### src/rtl/vid_stream_pkg.sv
// Shared definitions for the clocked-video stream control-packet parser.
// Packet type codes, parser states and the control-packet nibble count.
package vid_stream_pkg;

    localparam logic [3:0]  PKT_VIDEO    = 4'h0;
    localparam logic [3:0]  PKT_CTRL     = 4'hF;
    localparam int unsigned CTRL_NIBBLES = 9;

    typedef enum logic [1:0] {
        IDLE  = 2'd0,
        CTRL  = 2'd1,
        VIDEO = 2'd2,
        ANC   = 2'd3
    } state_e;

    // Pixel counter increment that sticks at all-ones instead of wrapping
    function automatic logic [31:0] sat_inc(input logic [31:0] v);
        return (v == '1) ? v : v + 32'd1;
    endfunction

endpackage

### src/rtl/vid_stream_ctrl_decode.sv
// Control-packet nibble assembler: gathers width/height/interlace nibbles
// from payload beats and flags a commit when a complete packet ends.
module vid_stream_ctrl_decode
    import vid_stream_pkg::*;
#(
    parameter int unsigned DATA_WIDTH = 20,
    parameter int unsigned BPS        = 10,
    parameter int unsigned CPP        = 2
) (
    input  logic                  rst,
    input  logic                  is_clk,
    input  logic [DATA_WIDTH-1:0] beat,
    input  logic [4:0]            nib_idx,
    input  logic                  strobe,
    input  logic                  eop,
    output logic [15:0]           width,
    output logic [15:0]           height,
    output logic [3:0]            interlace,
    output logic                  commit
);

    logic [15:0] width_q;
    logic [15:0] height_q;
    logic [3:0]  interlace_q;

    // Outputs include the current beat so the eop beat's nibbles reach the commit
    always_comb begin
        width     = width_q;
        height    = height_q;
        interlace = interlace_q;
        if (strobe) begin
            for (int unsigned k = 0; k < CPP; k++) begin
                case (5'(nib_idx + 5'(k)))
                    5'd0:    width[15:12]  = beat[BPS*k +: 4];
                    5'd1:    width[11:8]   = beat[BPS*k +: 4];
                    5'd2:    width[7:4]    = beat[BPS*k +: 4];
                    5'd3:    width[3:0]    = beat[BPS*k +: 4];
                    5'd4:    height[15:12] = beat[BPS*k +: 4];
                    5'd5:    height[11:8]  = beat[BPS*k +: 4];
                    5'd6:    height[7:4]   = beat[BPS*k +: 4];
                    5'd7:    height[3:0]   = beat[BPS*k +: 4];
                    5'd8:    interlace     = beat[BPS*k +: 4];
                    default: ;
                endcase
            end
        end
    end

    assign commit = strobe & eop &
                    ((6'(nib_idx) + 6'(CPP)) >= 6'(CTRL_NIBBLES));

    always_ff @(posedge is_clk or posedge rst) begin
        if (rst) begin
            width_q     <= '0;
            height_q    <= '0;
            interlace_q <= '0;
        end else if (strobe) begin
            width_q     <= width;
            height_q    <= height;
            interlace_q <= interlace;
        end
    end

endmodule

### src/rtl/vid_stream_ctrl_parser.sv
// Avalon-ST video pass-through with control-packet decode and frame size check.
// Build option VID_STREAM_CTRL_PARSER_DROP_ANC_EN removes ancillary packets from dout.
module vid_stream_ctrl_parser
    import vid_stream_pkg::*;
#(
    parameter int unsigned DATA_WIDTH = 20,
    parameter int unsigned BPS        = 10,
    parameter int unsigned CPP        = 2
) (
    input  logic                  rst,
    input  logic                  is_clk,
    input  logic [DATA_WIDTH-1:0] din_data,
    input  logic                  din_valid,
    input  logic                  din_sop,
    input  logic                  din_eop,
    output logic                  din_ready,
    output logic [DATA_WIDTH-1:0] dout_data,
    output logic                  dout_valid,
    output logic                  dout_sop,
    output logic                  dout_eop,
    input  logic                  dout_ready,
    output logic [15:0]           frame_width,
    output logic [15:0]           frame_height,
    output logic [3:0]            frame_interlace,
    output logic                  ctrl_valid,
    output logic                  frame_done,
    output logic [31:0]           pixel_count,
    output logic                  size_error
);

    localparam logic [1:0] ST_IDLE  = 2'(IDLE);
    localparam logic [1:0] ST_CTRL  = 2'(CTRL);
    localparam logic [1:0] ST_VIDEO = 2'(VIDEO);
    localparam logic [1:0] ST_ANC   = 2'(ANC);

    if (DATA_WIDTH != BPS * CPP || CPP < 1 || CPP > 3 || BPS < 4) begin : g_bad_params
        $error("vid_stream_ctrl_parser: illegal DATA_WIDTH/BPS/CPP combination");
    end

    logic [1:0]  state;
    logic [4:0]  nib_idx;
    logic [31:0] pix_cnt;
    logic [31:0] pix_next;
    logic [31:0] frame_area;
    logic        accept;
    logic [3:0]  sop_type;
    logic        ctrl_strobe;
    logic        drop_beat;
    logic [15:0] dec_width;
    logic [15:0] dec_height;
    logic [3:0]  dec_interlace;
    logic        dec_commit;

    assign din_ready   = ~dout_valid | dout_ready;
    assign accept      = din_valid & din_ready;
    assign sop_type    = din_data[3:0];
    assign ctrl_strobe = accept & ~din_sop & (state == ST_CTRL);
    assign pix_next    = sat_inc(pix_cnt);
    assign frame_area  = 32'(frame_width) * 32'(frame_height);

`ifdef VID_STREAM_CTRL_PARSER_DROP_ANC_EN
    assign drop_beat = din_sop ? ((sop_type != PKT_VIDEO) && (sop_type != PKT_CTRL))
                               : (state == ST_ANC);
`else
    assign drop_beat = 1'b0;
`endif

    vid_stream_ctrl_decode #(
        .DATA_WIDTH (DATA_WIDTH),
        .BPS        (BPS),
        .CPP        (CPP)
    ) u_decode (
        .rst       (rst),
        .is_clk    (is_clk),
        .beat      (din_data),
        .nib_idx   (nib_idx),
        .strobe    (ctrl_strobe),
        .eop       (din_eop),
        .width     (dec_width),
        .height    (dec_height),
        .interlace (dec_interlace),
        .commit    (dec_commit)
    );

    // One-beat output register; a dropped beat simply lets dout drain
    always_ff @(posedge is_clk or posedge rst) begin
        if (rst) begin
            dout_data  <= '0;
            dout_valid <= 1'b0;
            dout_sop   <= 1'b0;
            dout_eop   <= 1'b0;
        end else if (accept && !drop_beat) begin
            dout_data  <= din_data;
            dout_valid <= 1'b1;
            dout_sop   <= din_sop;
            dout_eop   <= din_eop;
        end else if (dout_ready) begin
            dout_valid <= 1'b0;
        end
    end

    always_ff @(posedge is_clk or posedge rst) begin
        if (rst) begin
            state           <= ST_IDLE;
            nib_idx         <= '0;
            pix_cnt         <= '0;
            frame_width     <= '0;
            frame_height    <= '0;
            frame_interlace <= '0;
            ctrl_valid      <= 1'b0;
            frame_done      <= 1'b0;
            pixel_count     <= '0;
            size_error      <= 1'b0;
        end else begin
            frame_done <= 1'b0;
            size_error <= 1'b0;

            if (dec_commit) begin
                frame_width     <= dec_width;
                frame_height    <= dec_height;
                frame_interlace <= dec_interlace;
                ctrl_valid      <= 1'b1;
            end

            if (accept) begin
                if (din_sop) begin
                    // A sop always restarts decoding; an unfinished video frame is an error
                    if (state == ST_VIDEO) begin
                        size_error <= 1'b1;
                    end
                    nib_idx <= '0;
                    pix_cnt <= '0;
                    case (sop_type)
                        PKT_VIDEO: begin
                            if (din_eop) begin
                                frame_done  <= 1'b1;
                                pixel_count <= '0;
                                if (ctrl_valid && frame_area != 32'd0) begin
                                    size_error <= 1'b1;
                                end
                                state <= ST_IDLE;
                            end else begin
                                state <= ST_VIDEO;
                            end
                        end
                        PKT_CTRL: state <= din_eop ? ST_IDLE : ST_CTRL;
                        default:  state <= din_eop ? ST_IDLE : ST_ANC;
                    endcase
                end else begin
                    case (state)
                        ST_CTRL: begin
                            if (nib_idx < 5'(CTRL_NIBBLES)) begin
                                nib_idx <= nib_idx + 5'(CPP);
                            end
                            if (din_eop) begin
                                state <= ST_IDLE;
                            end
                        end
                        ST_VIDEO: begin
                            pix_cnt <= pix_next;
                            if (din_eop) begin
                                frame_done  <= 1'b1;
                                pixel_count <= pix_next;
                                if (ctrl_valid && pix_next != frame_area) begin
                                    size_error <= 1'b1;
                                end
                                state <= ST_IDLE;
                            end
                        end
                        ST_ANC: begin
                            if (din_eop) begin
                                state <= ST_IDLE;
                            end
                        end
                        default: ;
                    endcase
                end
            end
        end
    end

endmodule

### config.mk
export PLATFORM = asap7
export DESIGN_NAME = vid_stream_ctrl_parser
export DESIGN_NICKNAME = d
export VERILOG_FILES = /design/src/rtl/vid_stream_pkg.sv /design/src/rtl/vid_stream_ctrl_decode.sv /design/src/rtl/vid_stream_ctrl_parser.sv
export SDC_FILE = /design/constraint.sdc
export NUM_CORES = 1
export LEC_CHECK = 0
export BUFFER_PORTS_ARGS = -buffer_cell BUFx2_ASAP7_75t_R
export CORE_UTILIZATION = 55
export CORNER = TC
export CTS_BUF_LIST = BUFx4_ASAP7_75t_R BUFx8_ASAP7_75t_R
export DETAILED_ROUTE_END_ITERATION = 16
export PLACE_DENSITY_LB_ADDON = 0.1
export SLEW_MARGIN = 10
export SYNTH_ARGS = -nofsm -noshare
export SYNTH_HDL_FRONTEND = slang
export SYNTH_SLANG_ARGS = --single-unit
### constraint.sdc
# times in ps, capacitances in fF
create_clock -name is_clk -period 918 [get_ports is_clk]
set_input_delay 45.9 -clock is_clk [delete_from_list [all_inputs] [get_ports is_clk]]
set_output_delay 45.9 -clock is_clk [all_outputs]
set_load 0.5 [all_outputs]
# Word-level counts from Yosys, hierarchy flattened
# Cells that the tools add are included.
[totals]
mem_bits_ro = 0
latchBits = 0
mem_bits_rw = 0
out_inout_bits = 95
mem_count = 0
word_cells = 127
input_bits = 26
reg_bits = 169
[classes]
multipliers = 1
bitwise = 8
order_cmp = 2
n_reduce_logical = 17
addsub = 4
n_mux = 55
n_div = 0
eq_ne = 23
shifts = 0
[op_table]
columns = ["operator", "count"]
rows = [
  ["two-way mux 32 bit", 8],
  ["two-way mux 4 bit", 19],
  ["equality test 5 x 3 -> 1 bit (second input constant)", 8],
  ["adder 32 x 1 -> 32 bit (second input constant)", 1],
  ["equality test 32 bit (second input constant)", 1],
  ["multiplier 16 x 16 -> 32 bit", 1],
  ["two-way mux 16 bit", 2],
  ["!= test 32 bit", 1],
  ["nonzero test 32 bit", 1],
  ["equality test 5 x 2 -> 1 bit (second input constant)", 4],
  ["two-way mux 1 bit", 17],
  ["two-way mux 5 bit", 3],
  ["nonzero test 2 bit", 6],
  ["equality test 5 x 1 -> 1 bit (second input constant)", 2],
  ["equality test 5 x 4 -> 1 bit (second input constant)", 2],
  ["zero test 5 bit", 2],
  ["two-way mux 2 bit", 5],
  ["adder 5 x 2 -> 6 bit (second input constant)", 1],
  ["greater-or-equal comparator 6 x 4 -> 1 bit (second input constant)", 1],
  ["AND reduction 3 bit", 2],
  ["adder 5 x 1 -> 5 bit (second input constant)", 1],
  ["adder 5 x 2 -> 5 bit (second input constant)", 1],
  ["bitwise AND 1 bit", 5],
  ["< comparator 5 x 4 -> 1 bit (second input constant)", 1],
  ["12 further kinds", 15],
]

# Logic depth before layout (Yosys ltp)
# Gate-level depths: netlist of run 1.
[logic_depth]
depth_word = 9
depth_mapped = 28
mapped_depth_nobuf = 24

# Hierarchy
# From an unflattened synthesis of run 1, not the netlist that was laid out.
[hier_totals]
cells_unflattened = 2150
hier_area_um2 = 266.508
[by_module_without_submodules]
columns = ["module", "cells_per_inst", "seq_area_each_um2", "n_inst", "area_each_um2"]
rows = [
  ["vid_stream_ctrl_parser", 1909, 50.039, 1, 230.524],
  ["vid_stream_ctrl_decode", 241, 13.647, 1, 35.983],
]

# Worst setup path after synthesis of run 1
# Ideal clock, no wire load.
[synth_path]
path_kind = "flip-flop to flip-flop"
from = "reg frame_width[14]"
to = "reg size_error"
path_buffers = 4
stages_incl_launch_ff = 28
slack_ps = -113.2
t_arrival_ps = 1022.8
cell_sequence = "DFFASRHQNx1 > BUFx2 > BUFx2 > BUFx2 > NOR2x1 > FAx1 > INVx1 > FAx1 > INVx1 > FAx1 > INVx1 > FAx1 > INVx1 > FAx1 > INVx1 > FAx1 > XOR2x2 > AND2x2 > AND5x1 > INVx1 > OA211x2 > BUFx2 > OA211x2 > OA21x2 > OR5x1 > OR5x1 > OR4x1 > AO21x2"
[synth_between]
elab_chain_cells = 8
word_cells_on_any_way = 13
[synth_rtl]
columns = ["element", "line", "rtl"]
rows = [
  ["start, declared", "vid_stream_ctrl_parser.sv:22", "output logic [15:0] frame_width,"],
  ["start signal, assigned", "vid_stream_ctrl_parser.sv:119", "frame_width <= dec_width;"],
  ["multiplier 16 x 16 -> 32 bit *", "vid_stream_ctrl_parser.sv:59", "assign frame_area = 32'(frame_width) * 32'(frame_height);"],
  ["!= test 32 bit / nonzero test 32 bit (equally long branches)", "vid_stream_ctrl_parser.sv:164, vid_stream_ctrl_parser.sv:138", ""],
  ["logical AND 1 bit (on tied branches)", "vid_stream_ctrl_parser.sv:164, vid_stream_ctrl_parser.sv:138", ""],
  ["two-way mux 1 bit (on tied branches)", "vid_stream_ctrl_parser.sv:164, vid_stream_ctrl_parser.sv:138", ""],
  ["two-way mux 1 bit (on tied branches)", "vid_stream_ctrl_parser.sv:161, vid_stream_ctrl_parser.sv:135", ""],
  ["two-way mux 1 bit (on tied branches)", "vid_stream_ctrl_parser.sv:150, vid_stream_ctrl_parser.sv:133", ""],
  ["two-way mux 1 bit *", "vid_stream_ctrl_parser.sv:126", "if (din_sop) begin"],
  ["two-way mux 1 bit *", "vid_stream_ctrl_parser.sv:125", "if (accept) begin"],
  ["end signal, assigned", "vid_stream_ctrl_parser.sv:129", "size_error <= 1'b1;"],
  ["end signal, assigned", "vid_stream_ctrl_parser.sv:139", "size_error <= 1'b1;"],
  ["end signal, assigned", "vid_stream_ctrl_parser.sv:165", "size_error <= 1'b1;"],
  ["end, declared", "vid_stream_ctrl_parser.sv:28", "output logic size_error"],
]
# Every way passes the cells marked *; elsewhere a longest branch is shown, timed or not.
# A chain may end at the register's enable or synchronous reset.

# Final worst setup path of run 1
[layout_path]
from = "reg frame_height[5]"
to = "reg size_error"
[layout_between]
elab_chain_cells = 8
word_cells_on_any_way = 13
[layout_rtl]
columns = ["element", "line", "rtl"]
rows = [
  ["start, declared", "vid_stream_ctrl_parser.sv:23", "output logic [15:0] frame_height,"],
  ["start signal, assigned", "vid_stream_ctrl_parser.sv:120", "frame_height <= dec_height;"],
  ["multiplier 16 x 16 -> 32 bit *", "vid_stream_ctrl_parser.sv:59", ""],
  ["!= test 32 bit / nonzero test 32 bit (equally long branches)", "vid_stream_ctrl_parser.sv:164, vid_stream_ctrl_parser.sv:138", ""],
  ["logical AND 1 bit (on tied branches)", "vid_stream_ctrl_parser.sv:164, vid_stream_ctrl_parser.sv:138", ""],
  ["two-way mux 1 bit (on tied branches)", "vid_stream_ctrl_parser.sv:164, vid_stream_ctrl_parser.sv:138", ""],
  ["two-way mux 1 bit (on tied branches)", "vid_stream_ctrl_parser.sv:161, vid_stream_ctrl_parser.sv:135", ""],
  ["two-way mux 1 bit (on tied branches)", "vid_stream_ctrl_parser.sv:150, vid_stream_ctrl_parser.sv:133", ""],
  ["two-way mux 1 bit *", "vid_stream_ctrl_parser.sv:126", ""],
  ["two-way mux 1 bit *", "vid_stream_ctrl_parser.sv:125", ""],
]
# Marks and branches as above.

==> results_dict.tcl, run 1 <==
set metrics [dict create \
    numPortBuffers 120 \
    min_period_ps 928 \
    rows 82 \
    period_share_pct 101 \
    vias 20400 \
    synth.yosys.seq_area_share_pct 23.3 \
    synth_area_um2 273 \
    finClkSkew_ps 9.79 \
    fin_hold_ws_ps 8.91 \
    nets 2904 \
    m2_length_um 2170 \
    cp_slowest_stage_delay_ps 67 \
    finalSetupViolCount 1 \
    ant_nets 0 \
    syn_avg_cell_area_um2 0.123 \
    synth_cells 2223 \
    start_kind "flop" \
    globalRoute.totalOverflow 0 \
    path_clk_slew_ps 21 \
    maxSlewViolCount 0 \
    synth_compound_area_share_pct 15.6 \
    antenna_cells 0 \
    netlist.area_leader.share_pct 23.3 \
    die_h_um 24.3 \
    violations "setup timing" \
    cp.arrival_ps 993 \
    grt_max_degree 103 \
    dp_hpwl_um 4840 \
    cp-end-kind "flop" \
    ir_drop_v 0.00355 \
    synth_comb_area_leader "simple AND/OR/NAND/NOR gates" \
    cts_max_level 4 \
    finalWirelength_um 6110 \
    power_density_mw_per_mm2 5090 \
    synth.area.top_cells "DFFASRHQNx1 23%, FAx1 14%, NOR2x1 8.9%" \
    avgViaCountPerCell 7.09 \
    drc 0 \
    synth_seq_cells 168 \
    maxCapViolCount 0 \
    die_w_um 24.3 \
    path_class "reg2reg" \
    cts_sinks 168 \
    grt_pass1_wl_um 9680 \
    m4_length_um 562 \
    cts-root-buf "BUFx8" \
    slowest_stage "DFFASRHQNx1" \
    synthSimpleGateAreaFrac_pct 24.7 \
    worstMarginPinSlew_ps 196 \
    rsz0062_at_grt "true" \
    synthAdderAreaFrac_pct 15.0 \
    cts_buffers 17 \
    synth.largest_area_cell "DFFASRHQNx1" \
    wl_m3_um 3250 \
    cts_tree "done" \
    critPathRequiredTime_ps 982 \
    syn2layout_area_growth_pct 17.8 \
    outcome "complete, but fails checks" \
    critical_path_buf_inv_count 9 \
    cpMostUsedCell "FAx1" \
    die-area_um2 590 \
    p_leak_nw 335 \
    drive_above_1_share_pct 37.0 \
    hp-class "in2async" \
    drtIter0Drc 467 \
    yosysWarnings 1 \
    synth-xor-area-share_pct 11.2 \
    first_pass_iters 4 \
    grt_pass1_vias 19000 \
    initial_core_util_pct 55.5 \
    pin_count 121 \
    wire_per_inst_um 2.13 \
    path_max_fanout 12 \
    cts_buffer_depth 2 \
    utilization_pct 65.3 \
    fp.coreArea_um2 493 \
    clk_latency_ps 77 \
    gp_congestion 0.601 \
    ys_types 44 \
    hold_viol_final 0 \
    grt_util_all_layers_pct 12.7 \
    clock.fmax_mhz 1080 \
    relSlewSlack_pct 38.6 \
    crit_family "adder cells" \
    setup_ws_ps -10.4 \
]
[worst paths after layout]
check | from | endpoint | slack, ps | depth (start not counted)
setup / recovery | frame_height[5]$_DFFE_PP0P_ | size_error$_DFF_PP0_ | -10 | 27
hold / removal | rst | pixel_count[6]$_DFFE_PP0P_ | 9 | 3
setup reg to reg | frame_height[5]$_DFFE_PP0P_ | size_error$_DFF_PP0_ | -10 | 27
hold reg to reg | pixel_count[23]$_DFFE_PP0P_ | pixel_count[23]$_DFFE_PP0P_ | 56 | 1
max in group asynchronous | rst | frame_width[13]$_DFFE_PP0P_ | 733 | 5
min in group is_clk | din_data[0] | u_decode.interlace_q[0]$_DFFE_PP0P_ | 9 | 2
[Yosys cell counts (all sizes together)]
library cell,instances
OR5,14
OA33,1
AO21,46
INV,424
AND5,8
DFFASRHQN,168
AOI221,2
BUF,125
NAND2,126
OA22,5
AND4,18
NOR3,9
OR2,88
AO22,5
OAI22,51
FA,182
MAJ,30
OA31,6
XNOR2,119
NAND3,8
AO221,9
XOR2,72
AO32,6
AOI21,21
TIEHI,1
AOI22,3
AND2,37
OR4,39
AND3,47
OAI21,30
OR3,67
AO211,3
AOI211,2
OA21,142
OA211,27
NOR2,279
AO31,3
[repair_timing]
action,CTS,global route
hold endpoints to repair,21,1
gates resized for setup,20,6
pin swaps,87,39
hold buffers,16,1
setup buffers,84,34
endpoints found under the setup margin,1,1
cloned,1,0
[stage by stage]
step | cells | TNS (ps) | worst slack [ps] | area [um2] | total power [mW]
after floorplan | 2390 | -24.5 | -24.5 | 284 | 1.21
after global placement | 2704 | -32.0 | -32.0 | 301 | 1.38
after detailed placement | 2704 | -53.1 | -53.1 | 301 | 1.39
after CTS | 2837 | -4.27 | -4.27 | 318 | 1.62
after global routing | 2873 | -43.2 | -43.2 | 322 | 1.69
final | 2873 | -10.4 | -10.4 | 322 | 1.64
[per-layer routing]
layer  track usage, %  share of wire (%)
M2               29.3                 35
M3               27.6                 53
M4               2.54                9.2
M5               2.40                2.1
M6                  0                  0
M7                  0                  0
[cell families after synthesis]
group / after synthesis
and+or+nand+nor: 740
xor gates and xnor gates: 191
adders and majority gates: 212
other: 1
DFF: 168
buffers and inverters: 549
AOI/OAI and AO/OA: 362
[tightest hold or removal path, stage by stage]
cell and delay (ps):
BUFx2 15, BUFx2 20, INVx4 40
[state kept, by name (all words and copies together), names as in the netlist, 16 cells and up]
name,flops
u_decode.height_q,16
pix_cnt,32
dout_data,20
u_decode.width_q,16
pixel_count,32
frame_width,16
frame_height,16
[power breakdown]
group          internal, mW  leakage [nW]  switching, mW
Sequential            0.211          30.0         0.0231
Combinational         0.651           298          0.572
Clock                0.0766          6.76          0.103
Total                 0.939           335          0.698
[area by class of cell]
type	count	area, um2
clock inverter	15	3.44
tap	164	4.78
multi-input combinational	1505	183
sequential	168	63.7
fill	2653	171
clock buffer	17	2.97
inverter	424	18.6
tie	168	7.35
timing repair buffer	412	37.7
[cells in the final DEF (no fill, tap or decap), drive strengths merged, types with 9 or more instances in the layout]
master,synthesis,final
OA211,27,27
AND3,47,47
FA,182,182
AND4,18,18
OR3,67,67
XOR2,72,72
XNOR2,119,119
DFFASRHQN,168,168
TIEHI,1,168
OA21,142,142
BUF,125,429
AOI21,21,21
NOR3,9,9
AO221,9,9
OR2,88,88
MAJ,30,30
OAI22,51,51
OAI21,30,30
INV,424,431
OR5,14,14
OR4,39,39
NOR2,279,279
AO21,46,46
AND2,37,37
NAND2,126,126
Power figures use the tool's default switching activity.
==> inputs of run 2 (changes only) <==
- CAP_MARGIN: default -> 40
- CORE_ASPECT_RATIO: default -> 1.5
- CORE_UTILIZATION: 55 -> 40
==> results_dict.tcl, run 2 (synthesis gave the netlist of run 1 again) <==
set metrics [dict create \
    cpMostUsedCell "FAx1" \
    m2_usage_pct 20.4 \
    finalSetupViolCount 1 \
    path_max_fanout 5 \
    crit_family "adder cells" \
    cts_buffers 17 \
    rsz0062_at_grt "true" \
    syn2layout_area_growth_pct 18.9 \
    ff2ff_path_depth 25 \
    layout_commonest_cell "INVx1" \
    p_sw_share_pct 42.7 \
    die-area_um2 794 \
    wire_per_inst_um 2.18 \
    stdcell_count 2937 \
    switchingPower_uw 726 \
    gp_congestion 0.565 \
    intPower_uw 975 \
    cts_max_level 4 \
    slowest_stage "DFFASRHQNx1" \
    path_class "reg2reg" \
    dp_hpwl_um 5380 \
    ir_drop_v 0.00325 \
    first_pass_iters 4 \
    violations "setup timing" \
    globalRoute.totalOverflow 0 \
    cts_buffer_depth 2 \
    critPathRequiredTime_ps 983 \
    drc 0 \
    avgViaCountPerCell 6.70 \
    vias 19700 \
    top_regs "pix_cnt: 32 flops, pixel_count: 32 flops, dout_data: 20 flops" \
    fp.coreArea_um2 678 \
    min_period_ps 929 \
    worstMarginPinSlew_ps 205 \
    final_area_um2 325 \
    relSlewSlack_pct 35.8 \
    start_kind "flop" \
    die_h_um 34.0 \
    hold_viol_final 0 \
    finalWirelength_um 6410 \
    n_fill_cell 3675 \
    busiest_layer "M3" \
    grt_pass1_vias 19000 \
    grt_util_all_layers_pct 10.1 \
    nets 2896 \
    grt_use_m3_pct 24.1 \
    antenna_cells 0 \
    power_density_mw_per_mm2 5230 \
    hp-class "in2reg" \
    die_w_um 23.3 \
    drtIter0Drc 441 \
    path_depth 25 \
    cp.arrival_ps 995 \
    pwr-share-comb_pct 74.5 \
    hold_path_depth 3 \
    maxCapViolCount 0 \
    path_clk_slew_ps 25 \
    grt.m4_usage_pct 1.65 \
    dp_cells 2816 \
    cts-root-buf "BUFx8" \
    cp_slowest_stage_delay_ps 71 \
    cp-end-kind "flop" \
    numPortBuffers 120 \
    clkPwrFrac_pct 11.7 \
    drive_above_1_share_pct 36.9 \
    seqPwrFrac_pct 13.8 \
    rows 118 \
    initial_core_util_pct 40.3 \
    clk_latency_ps 73 \
    cts_tree "done" \
    layout_common_cells "419 x INVx1, 266 x NOR2x1, 206 x BUFx3, 182 x FAx1" \
    period_share_pct 101 \
    cts_sinks 168 \
    clock.fmax_mhz 1080 \
    p_leak_nw 337 \
    ant_nets 0 \
    pin_count 121 \
    grt_max_degree 103 \
    grt_pass1_wl_um 10100 \
    critical_path_buf_inv_count 7 \
    setup_ws_ps -11.4 \
    maxSlewViolCount 0 \
    outcome "complete, but fails checks" \
    placed_cell_area_um2 308 \
    finClkSkew_ps 8.09 \
]
run 2: cell types whose count changed in the layout (fill, tap and decap cells not counted), sizes merged:
cell | previous run | this run
BUF | 429 | 421
CKINVDC | 8 | 9
INV | 431 | 430
run 2: worst paths after layout:
kind / from / endpoint / slack, ps
hold / removal: din_data[18] / dout_data[18]$_DFFE_PP0P_ / 7
min in group asynchronous: rst / pixel_count[6]$_DFFE_PP0P_ / 22
setup reg to reg: frame_width[8]$_DFFE_PP0P_ / size_error$_DFF_PP0_ / -11
max in group asynchronous: rst / frame_height[15]$_DFFE_PP0P_ / 697
hold reg to reg: pixel_count[17]$_DFFE_PP0P_ / pixel_count[17]$_DFFE_PP0P_ / 56
setup / recovery: frame_width[8]$_DFFE_PP0P_ / size_error$_DFF_PP0_ / -11
run 2: worst min-delay path: stages:
cell and delay (ps):
BUFx2 15, OR2x2 22, OA21x2 16
run 2: area by class of cell:
class	count	area (um2)	share of cell area [%]
Clock buffer	17	2.97	0.915
Clock inverter	15	4.23	1.30
Inverter	424	18.6	5.74
Multi-Input combinational cell	1505	183	56.4
Sequential cell	168	63.7	19.6
Tap cell	236	6.88	2.12
Tie cell	168	7.35	2.26
Timing Repair Buffer	404	38.1	11.7
run 2: power by group through the flow:
stage | clock [mW] | combinational [mW] | sequential [mW]
2_1_floorplan | 0 | 0.978 | 0.234
3_3_place_gp | 0 | 1.22 | 0.240
3_5_place_dp | 0 | 1.22 | 0.240
4_1_cts | 0.202 | 1.26 | 0.235
5_1_grt | 0.209 | 1.32 | 0.236
6_report | 0.199 | 1.27 | 0.234
run 2: stage by stage:
stage                     hold WS [ps]  power [mW]  setup slack (ps)  TNS, ps  util, %
final                             7.07        1.70             -11.4    -11.4     48.0
after global routing            -0.123        1.77             -47.7    -47.7     48.0
after CTS                        0.564        1.70             -9.24    -9.24     47.7
after global placement            56.9        1.46             -46.4    -46.4     45.4
after detailed placement          57.4        1.46             -50.1    -50.1     45.4
after floorplan                   49.1        1.21             -24.5    -24.5        -
run 2: metal layers:
metal	wire length (um)	vias up
M1	-	7372
M2	2210	11500
M3	3750	721
M4	307	109
M5	136	0
M6	0	0
M7	0	-
run 2: repair_timing:
item,in CTS,in global routing
setup buffers,74,6
cloned,1,0
resized for setup,28,4
endpoints found under the hold margin,9,2
hold buffers,5,2
setup endpoints to repair,1,1
pin swaps,74,16
==> inputs of run 3 (changes only) <==
- GPL_TIMING_DRIVEN: default -> 0
==> results_dict.tcl, run 3 (synthesis gave the netlist of run 1 again) <==
set metrics [dict create \
    place_ws_ps -177 \
    finalSetupViolCount 1 \
    cts_buffers 17 \
    clkPwrFrac_pct 10.7 \
    initial_core_util_pct 40.3 \
    p_sw_share_pct 42.8 \
    wire_per_inst_um 2.39 \
    die-area_um2 794 \
    worstMarginPinSlew_ps 159 \
    hp-class "in2async" \
    period_share_pct 105 \
    path_class "reg2reg" \
    start_kind "flop" \
    cp.arrival_ps 1032 \
    layout_commonest_cell "INVx1" \
    reg2reg_to "size_error$_DFF_PP0_" \
    pin_count 121 \
    die_w_um 23.3 \
    clock.fmax_mhz 1040 \
    pwr-share-comb_pct 75.4 \
    avgViaCountPerCell 6.86 \
    cp-end-kind "flop" \
    rsz0062_at_grt "true" \
    drc 0 \
    cts_tree "done" \
    rows 118 \
    ff2ff_path_depth 27 \
    critPathRequiredTime_ps 987 \
    r2r-start "frame_width[4]$_DFFE_PP0P_" \
    grt_pass1_wl_um 10700 \
    syn2layout_area_growth_pct 20.1 \
    nets 2916 \
    grt_pass1_vias 19000 \
    layout_common_cells "418 x INVx1, 263 x NOR2x1, 182 x FAx1, 179 x BUFx2" \
    clk_latency_ps 76 \
    outcome "complete, but fails checks" \
    cts-root-buf "BUFx8" \
    relSlewSlack_pct 50.4 \
    finalWirelength_um 7080 \
    endpoint "size_error$_DFF_PP0_" \
    intPower_uw 952 \
    seqPwrFrac_pct 13.8 \
    cts_buffer_depth 2 \
    ant_nets 0 \
    cts_max_level 4 \
    p_leak_nw 347 \
    finClkSkew_ps 12.8 \
    numPortBuffers 119 \
    n_fill_cell 3656 \
    hold_viol_final 0 \
    grt_util_all_layers_pct 11.0 \
    gp_congestion 0.587 \
    power_mw 1.66 \
    maxSlewViolCount 0 \
    min_period_ps 964 \
    power_density_mw_per_mm2 5060 \
    drive_above_1_share_pct 37.7 \
    fp.coreArea_um2 678 \
    r2r_slack_ps -46 \
    fin_hold_ws_ps 2.54 \
    maxCapViolCount 0 \
    vias 20300 \
    drtIter0Drc 444 \
    die_h_um 34.0 \
    globalRoute.totalOverflow 0 \
    path_max_fanout 10 \
    cts_sinks 168 \
    dp_hpwl_um 5570 \
    top_regs "pix_cnt: 32 flops, pixel_count: 32 flops, dout_data: 20 flops" \
    setup_ws_ps -45.5 \
    first_pass_iters 4 \
    grt_max_degree 49 \
    violations "setup timing" \
    switchingPower_uw 711 \
    cp-startpoint "frame_width[4]$_DFFE_PP0P_" \
    ir_drop_v 0.00301 \
    antenna_cells 0 \
    path_clk_slew_ps 22 \
]
[run 3: changes by cell type in the layout (fill, tap and decap cells not counted), moves of 3 or more]
cell        previous run  this run
AND2x2                34        31
AND2x4                 3         6
AO21x1                43        40
AO21x2                 3         6
BUFx12f                2        16
BUFx2                128       179
BUFx3                206       157
BUFx6f                63        66
CKINVDCx10             5         1
INVx11                 3         0
INVx8                  1         4
NOR2x1               266       263
NOR2x2                13        16
[run 3: worst min path at each step]
stage / startpoint / endpoint / slack, ps / cells after the start
floorplan: din_valid / dout_valid$_DFFE_PP0P_ / 49 / 2
global placement: ctrl_valid$_DFFE_PP0P_ / ctrl_valid$_DFFE_PP0P_ / 56 / 1
detailed placement: ctrl_valid$_DFFE_PP0P_ / ctrl_valid$_DFFE_PP0P_ / 57 / 1
CTS: din_data[10] / u_decode.width_q[0]$_DFFE_PP0P_ / 4 / 2
global route: din_data[9] / dout_data[9]$_DFFE_PP0P_ / 0.007 / 3
finish: rst / size_error$_DFF_PP0_ / 3 / 3
[run 3: layout make-up]
| class | count | area, um2 | area share, % |
|---|---|---|---|
| Timing Repair Buffer | 301 | 26.4 | 8.05 |
| Clock inverter | 14 | 2.73 | 0.830 |
| Buffer | 123 | 15.8 | 4.82 |
| Inverter | 424 | 18.7 | 5.69 |
| Sequential cell | 168 | 63.7 | 19.4 |
| Tap cell | 236 | 6.88 | 2.10 |
| Clock buffer | 18 | 3.08 | 0.937 |
| Multi-Input combinational cell | 1505 | 184 | 55.9 |
| Tie cell | 168 | 7.35 | 2.24 |
[run 3: power groups by stage]
stage	logic, mW	clock network [mW]	registers, mW
3_5_place_dp	1.11	0	0.235
2_1_floorplan	0.978	0	0.234
3_3_place_gp	1.11	0	0.237
4_1_cts	1.24	0.181	0.230
6_report	1.25	0.178	0.230
5_1_grt	1.31	0.188	0.232
[run 3: metrics by stage]
step,TNS [ps],std cells,cell area [um2],util (%)
2_1_floorplan,-24.5,2390,284,-
3_3_place_gp,-161,2745,300,44.3
3_5_place_dp,-177,2748,301,44.5
4_1_cts,-42.0,2935,326,48.1
5_1_grt,-73.7,2957,328,48.4
6_report,-45.5,2957,328,48.4
[run 3: critical path: stages (launching register included)]
cell and delay (ps):
DFFASRHQNx1 62, BUFx6f 24, BUFx12f 21, NOR2x2 15
FAx1 46, INVx1 19, FAx1 42, INVx1 20
FAx1 44, INVx1 19, FAx1 41, INVx1 20
FAx1 76, INVx1 26, FAx1 48, BUFx3 27
BUFx6f 17, XNOR2x2 34, OR2x2 29, OA21x2 30
AND3x1 22, OA211x2 40, AO211x2 27, XOR2x2 26
OR5x1 45, OR5x1 40, OR4x1 48, AO21x2 34
[run 3: layer usage]
metal	wire, um	part of all wire [%]	GRT usage (%)
M6	0	0	0
M4	411	5.8	1.83
M5	234	3.3	2.93
M3	4120	58	26.3
M2	2310	33	21.7
M7	0	0	0
[run 3: timing repair]
| item | 4_1_cts | 5_1_grt |
|---|---|---|
| hold buffers | 3 | 6 |
| pin swaps | 110 | 38 |
| gates resized for setup | 123 | 5 |
| setup buffers | 153 | 17 |
| setup endpoints to repair | 1 | 1 |
| hold endpoints to repair | 33 | 6 |
